### src/rtl/decode_issue_queue.sv
// FIFO of decoded instruction records between the decoders and dispatch.
// Define DECODE_ISSUE_QUEUE_HWM_EN to add the highWater_o occupancy peak output.
module decode_issue_queue #(
    parameter int addressWidth            = 64,
    parameter int opcodeSize              = 12,
    parameter int funcUnitCodeSize        = 3,
    parameter int instructionCounterWidth = 64,
    parameter int instMinIdWidth          = 7,
    parameter int PidSize                 = 20,
    parameter int TidSize                 = 16,
    parameter int regAccessPatternSize    = 2,
    parameter int bodySize                = 26,
    parameter int queueDepth              = 8,
    parameter int stallMargin             = 2
) (
    input  logic                               clock_i,
    input  logic                               reset_i,
    input  logic                               enable_i,
    input  logic [opcodeSize-1:0]              opcode_i,
    input  logic [addressWidth-1:0]            instructionAddress_i,
    input  logic [funcUnitCodeSize-1:0]        functionalUnitType_i,
    input  logic [instructionCounterWidth-1:0] instMajId_i,
    input  logic [instMinIdWidth-1:0]          instMinId_i,
    input  logic                               is64Bit_i,
    input  logic [PidSize-1:0]                 instPid_i,
    input  logic [TidSize-1:0]                 instTid_i,
    input  logic [regAccessPatternSize-1:0]    op1rw_i,
    input  logic [regAccessPatternSize-1:0]    op2rw_i,
    input  logic                               op1isReg_i,
    input  logic                               op2isReg_i,
    input  logic                               immIsExtended_i,
    input  logic                               immIsShifted_i,
    input  logic [bodySize-1:0]                instructionBody_i,
    input  logic                               stall_i,
    output logic                               stall_o,
    output logic                               enable_o,
    output logic [opcodeSize-1:0]              opcode_o,
    output logic [addressWidth-1:0]            instructionAddress_o,
    output logic [funcUnitCodeSize-1:0]        functionalUnitType_o,
    output logic [instructionCounterWidth-1:0] instMajId_o,
    output logic [instMinIdWidth-1:0]          instMinId_o,
    output logic                               is64Bit_o,
    output logic [PidSize-1:0]                 instPid_o,
    output logic [TidSize-1:0]                 instTid_o,
    output logic [regAccessPatternSize-1:0]    op1rw_o,
    output logic [regAccessPatternSize-1:0]    op2rw_o,
    output logic                               op1isReg_o,
    output logic                               op2isReg_o,
    output logic                               immIsExtended_o,
    output logic                               immIsShifted_o,
    output logic [bodySize-1:0]                instructionBody_o,
    output logic [$clog2(queueDepth):0]        count_o,
    output logic                               overflow_o
`ifdef DECODE_ISSUE_QUEUE_HWM_EN
    ,
    output logic [$clog2(queueDepth):0]        highWater_o
`endif
);

    localparam int PW = $clog2(queueDepth);
    localparam int CW = PW + 1;
    localparam logic [CW-1:0] countOne   = CW'(1);
    localparam logic [CW-1:0] fullLevel  = CW'(queueDepth);
    localparam logic [CW-1:0] stallLevel = CW'(queueDepth - stallMargin);
    localparam logic [PW-1:0] ptrOne     = PW'(1);

    typedef struct packed {
        logic [opcodeSize-1:0]              opcode;
        logic [addressWidth-1:0]            instructionAddress;
        logic [funcUnitCodeSize-1:0]        functionalUnitType;
        logic [instructionCounterWidth-1:0] instMajId;
        logic [instMinIdWidth-1:0]          instMinId;
        logic                               is64Bit;
        logic [PidSize-1:0]                 instPid;
        logic [TidSize-1:0]                 instTid;
        logic [regAccessPatternSize-1:0]    op1rw;
        logic [regAccessPatternSize-1:0]    op2rw;
        logic                               op1isReg;
        logic                               op2isReg;
        logic                               immIsExtended;
        logic                               immIsShifted;
        logic [bodySize-1:0]                instructionBody;
    } record_t;

    record_t          mem [queueDepth];
    record_t          inRec;
    record_t          outRec;
    logic [PW-1:0]    wrPtr;
    logic [PW-1:0]    rdPtr;
    logic [CW-1:0]    count;
    logic [CW-1:0]    countNext;
    logic             isFull;
    logic             doPop;
    logic             doPush;
    logic             dropPush;

    assign inRec = '{
        opcode:             opcode_i,
        instructionAddress: instructionAddress_i,
        functionalUnitType: functionalUnitType_i,
        instMajId:          instMajId_i,
        instMinId:          instMinId_i,
        is64Bit:            is64Bit_i,
        instPid:            instPid_i,
        instTid:            instTid_i,
        op1rw:              op1rw_i,
        op2rw:              op2rw_i,
        op1isReg:           op1isReg_i,
        op2isReg:           op2isReg_i,
        immIsExtended:      immIsExtended_i,
        immIsShifted:       immIsShifted_i,
        instructionBody:    instructionBody_i
    };

    // A pop in the same cycle frees the slot a full-queue push needs.
    assign isFull   = (count == fullLevel);
    assign doPop    = !stall_i && (count != '0);
    assign doPush   = enable_i && (!isFull || doPop);
    assign dropPush = enable_i && isFull && !doPop;

    always_comb begin
        countNext = count;
        if (doPush && !doPop) begin
            countNext = count + countOne;
        end else if (doPop && !doPush) begin
            countNext = count - countOne;
        end
    end

    always_ff @(posedge clock_i) begin
        if (doPush) begin
            mem[wrPtr] <= inRec;
        end
    end

    always_ff @(posedge clock_i) begin
        if (!reset_i) begin
            wrPtr      <= '0;
            rdPtr      <= '0;
            count      <= '0;
            enable_o   <= 1'b0;
            overflow_o <= 1'b0;
            outRec     <= '0;
        end else begin
            count    <= countNext;
            enable_o <= doPop;
            if (doPush) begin
                wrPtr <= wrPtr + ptrOne;
            end
            if (doPop) begin
                rdPtr  <= rdPtr + ptrOne;
                outRec <= mem[rdPtr];
            end
            if (dropPush) begin
                overflow_o <= 1'b1;
            end
        end
    end

`ifdef DECODE_ISSUE_QUEUE_HWM_EN
    always_ff @(posedge clock_i) begin
        if (!reset_i) begin
            highWater_o <= '0;
        end else if (countNext > highWater_o) begin
            highWater_o <= countNext;
        end
    end
`endif

    assign stall_o              = (count >= stallLevel);
    assign count_o              = count;
    assign opcode_o             = outRec.opcode;
    assign instructionAddress_o = outRec.instructionAddress;
    assign functionalUnitType_o = outRec.functionalUnitType;
    assign instMajId_o          = outRec.instMajId;
    assign instMinId_o          = outRec.instMinId;
    assign is64Bit_o            = outRec.is64Bit;
    assign instPid_o            = outRec.instPid;
    assign instTid_o            = outRec.instTid;
    assign op1rw_o              = outRec.op1rw;
    assign op2rw_o              = outRec.op2rw;
    assign op1isReg_o           = outRec.op1isReg;
    assign op2isReg_o           = outRec.op2isReg;
    assign immIsExtended_o      = outRec.immIsExtended;
    assign immIsShifted_o       = outRec.immIsShifted;
    assign instructionBody_o    = outRec.instructionBody;

endmodule

### config.mk
export PLATFORM = ihp-sg13g2
export DESIGN_NAME = decode_issue_queue
export DESIGN_NICKNAME = d
export VERILOG_FILES = /design/src/rtl/decode_issue_queue.sv
export SDC_FILE = /design/constraint.sdc
export NUM_CORES = 2
export LEC_CHECK = 0
export BUFFER_PORTS_ARGS = -buffer_cell sg13g2_buf_2
export CAP_MARGIN = 20
export CORE_MARGIN = 22
export CORE_UTILIZATION = 45
export DETAILED_ROUTE_END_ITERATION = 6
export PLACE_DENSITY = 0.71
export SLEW_MARGIN = 20
export SYNTH_ARGS = -nofsm -noshare
export SYNTH_HDL_FRONTEND = slang
export SYNTH_SLANG_ARGS = --single-unit
export TNS_END_PERCENT = 100
### constraint.sdc
create_clock -name clock_i -period 2.9 [get_ports clock_i]
set_input_delay 0.145 -clock clock_i [delete_from_list [all_inputs] [get_ports clock_i]]
set_output_delay 0.145 -clock clock_i [all_outputs]
set_load 0.005 [all_outputs]
==> flow_metrics.py <==
metrics = {
    "run_status": {
        "status": "finished, violations left",
        "failed_checks": "max-fanout violations",
    },
    "layout": {
        "finalNetCount": 9144,
        "antenna-diode-count": 0,
        "layout.cells.most_common_list": "dfrbpq_1, tiehi, mux2_1",
        "drive_above_1_share_pct": 11.1,
        "area_growth_syn_to_layout_pct": 18.7,
    },
    "critical_path": {
        "crit_fanout": 8,
        "start_kind": "register",
        "crit_path_cell_trace": "or2_2 > o21ai_1 > or4_2 > buf_2 > buf_2 > buf_2 > mux2_1",
        "timing.critical_path.buf_inv": 3,
        "critical_path.most_common_cell": "buf_2",
        "path_class": "register to register",
        "critPathCaptureType": "register",
        "cp_top_family": "buffers and inverters",
        "crit_cells": 7,
        "critical-path-max-stage-delay_ns": 0.52,
        "cpMaxStageDelayCell": "o21ai_1",
        "endpoint": "mem[0][46]",
        "critical_path_required_ns": 3.23,
        "reg2reg_to": "mem[0][46]",
        "rrSetupSlack_ns": 0.53,
        "number_of_cells_on_the_worst_reg_to_reg_path": 7,
        "timing.rr.start": "count_o[2]",
        "cp.arrival_ns": 2.70,
        "timing.critical_path.from": "count_o[2]",
    },
    "die": {
        "core-area_um2": 372000,
        "taps": 0,
        "floorplan.rows": 161,
        "chipHeight_um": 655,
        "dieWidth_um": 655,
        "fp.dieArea_um2": 429000,
        "ios": 453,
        "initial_utilization_pct": 45.2,
    },
    "global_routing": {
        "globalRoute.busiestLayer": "Metal2",
        "global_route.usage.metal4_pct": 0,
        "gr-usage-metal3_pct": 15.4,
        "antenna_violations_before_repair": 1,
        "grtUsagemetal2_pct": 21.3,
        "pin_count_of_the_biggest_net_entering_global_routing": 17,
        "grt_overflow": 0,
        "grt_first_pass_wirelength_mm": 461,
        "number_of_global_route_vias_before_repair": 58642,
        "grt_util_all_layers_pct": 9.04,
    },
    "power": {
        "clkPwrFrac_pct": 31.8,
        "static-leakage-power_nw": 12400,
        "intPower_mw": 66.4,
        "power.sequential.fraction_pct": 58.2,
        "powerDensity_nw_per_um2": 402,
        "combinational_group_share_of_total_power_pct": 10.0,
        "worst_ir_drop_vdd_v": 0.0107,
        "netSwitchingPower_mw": 13.7,
        "switching_share_pct": 17.1,
    },
    "routing": {
        "viasPerCell": 5.84,
        "route.antenna.remaining_nets": 0,
        "drt_wl_total_mm": 311,
        "final_routed_drc_violation_total": 0,
        "drt_pre_antenna_iters": 5,
        "num_vias": 52080,
        "detail_route.wl_per_cell_um": 34.8,
        "drt-initial-drc-count": 1794,
    },
    "placed_design": {
        "numPortBuffers": 452,
        "placer_s_final_routability_congestion_estimate": 0.523,
        "place_ws_ns": 0.0545,
        "hpwl_after_detailed_placement_mm": 231,
    },
    "synth": {
        "synth_cells": 5847,
        "yosysSeqAreaShare_pct": 58.3,
        "syn_avg_cell_area_um2": 28.8,
        "yosysWarnings": 1,
        "synth.distinct_cells": 32,
        "yosys_register_bits": 2001,
        "ys_dominant_reg_cell": "dfrbpq_1",
        "syn-cell-area_um2": 168000,
    },
    "sta": {
        "finalCritPeriodShare_pct": 81.7,
        "final_max_slew_viol_count": 0,
        "number_of_hold_violations_in_the_final_report": 0,
        "final.setup.tns_ns": 0,
        "finalWorstSetupSlack_ns": 0.529,
        "period_needed_ns": 2.37,
        "rsz0062_at_grt": "false",
        "drv_fanout": 1,
        "max_freq_ghz": 0.422,
        "clock_skew_ns": 0.0139,
        "setup_viol": 0,
        "slew-limit-headroom_pct": 73.2,
        "tightestPinTransition_ns": 0.672,
    },
    "clocking": {
        "cts.htree.levels": 6,
        "tritoncts": "done",
        "clock-sinks": 2001,
        "worst_setup_hold_path_clk_slew_ns": 0.02,
        "worst_skew_pair.late_latency_ns": 0.46,
        "tritoncts.num_buffers": 332,
        "clk_root_buffer_cell": "buf_16",
        "clk_path_buf_depth": 4,
    },
    "flow_run": {
        "max_cap_violations": 0,
    },
    "min_path": {
        "worst_hold_path_type": "register to register",
    },
}
[cell usage after synthesis (3+ instances only)]
master	count	area, um2
buf_16	145	6580
or4_2	3	49.0
nand2b_1	3	27.2
nor4_2	4	87.1
inv_1	9	49.0
or2_1	3	27.2
mux2_1	1770	32100
buf_2	65	590
buf_8	70	1650
or3_1	3	38.1
buf_1	303	2200
mux4_1	442	16800
and2_1	222	2010
buf_4	95	1380
a21oi_1	449	4070
nor3_1	3	27.2
dfrbpq_1	2001	98000
o21ai_1	228	2070
nor2_1	9	65.3
xnor2_1	5	72.6
[final cells by class]
type,instances,area (um2)
timing repair buffer,1416,14100
fill,18318,172000
clock inverter,3,23.6
inverter,9,50.8
multi-input combinational,3158,57700
sequential,2001,98000
clock buffer,337,15300
tie,2001,14500
[how the worst min path moves through the flow]
stage,from,cells past startpoint,endpoint,slack [ns]
final,overflow_o,2,overflow_o,0.29
after CTS,opcode_i[9],3,mem[2][218],0.11
after global routing,instructionAddress_i[36],3,mem[6][181],0.14
after global placement,overflow_o,2,overflow_o,0.29
after detailed placement,overflow_o,2,overflow_o,0.29
after floorplan,overflow_o,2,overflow_o,0.28
[cell families (layout without fill, tap and decap cells)]
kind of cell | count (synthesis) | count (layout) | share of synthesized area (%)
XOR/XNOR | 5 | 5 | 0.0432
other | 1 | 2001 | 0.00432
AND/OR/NAND/NOR | 262 | 262 | 1.47
AO/OA/AOI/OAI | 679 | 679 | 3.67
multiplexers | 2212 | 2212 | 29.1
flip-flops | 2001 | 2001 | 58.3
buffers and inverters | 687 | 1765 | 7.40
[worst min-delay path, stage by stage, from the launching register on]
cell      delay [ns]
dfrbpq_1        0.17
inv_1           0.03
a21oi_1         0.05
[stage by stage]
| stage | instance area [um2] | hold slack, ns | util, % | total power [mW] | std cells |
|---|---|---|---|---|---|
| final | 200000 | 0.290 | 53.7 | 80.2 | 8925 |
| after global routing | 200000 | 0.137 | 53.7 | 82.5 | 8925 |
| after global placement | 181000 | 0.287 | 48.6 | 54.4 | 8356 |
| after floorplan | 183000 | 0.278 | - | 52.4 | 7847 |
| after detailed placement | 181000 | 0.286 | 48.6 | 54.7 | 8356 |
| after CTS | 200000 | 0.115 | 53.7 | 80.4 | 8921 |
[registers in the layout, summed over array words and instances (netlist names), 2 cells and up]
name,count
instPid_o,20
wrPtr,3
instructionBody_o,26
mem,1768
opcode_o,12
op2rw_o,2
instMinId_o,7
functionalUnitType_o,3
count_o,4
instTid_o,16
rdPtr,3
instMajId_o,64
op1rw_o,2
instructionAddress_o,64
[power by group through the flow]
stage,Combinational [mW],Clock [mW],Sequential [mW]
after detailed placement,7.75,0,46.9
after global placement,7.59,0,46.8
after global routing,8.74,26.7,47.1
final,8.00,25.5,46.7
after CTS,8.05,25.7,46.7
after floorplan,6.30,0,46.1
[repair_timing]
item                                    4_1_cts  5_1_grt
hold endpoints to repair                   1778        0
endpoints found under the setup margin        0      115
setup buffers                                 0        4
gates resized for setup                       0        1
hold buffers                                225        0
[routing by layer]
layer	wire, um	part of all wire (%)
Metal5	0	0
Metal2	165000	53
Metal3	143000	46
Metal4	1990	0.64
Power figures use the tool's default switching activity.
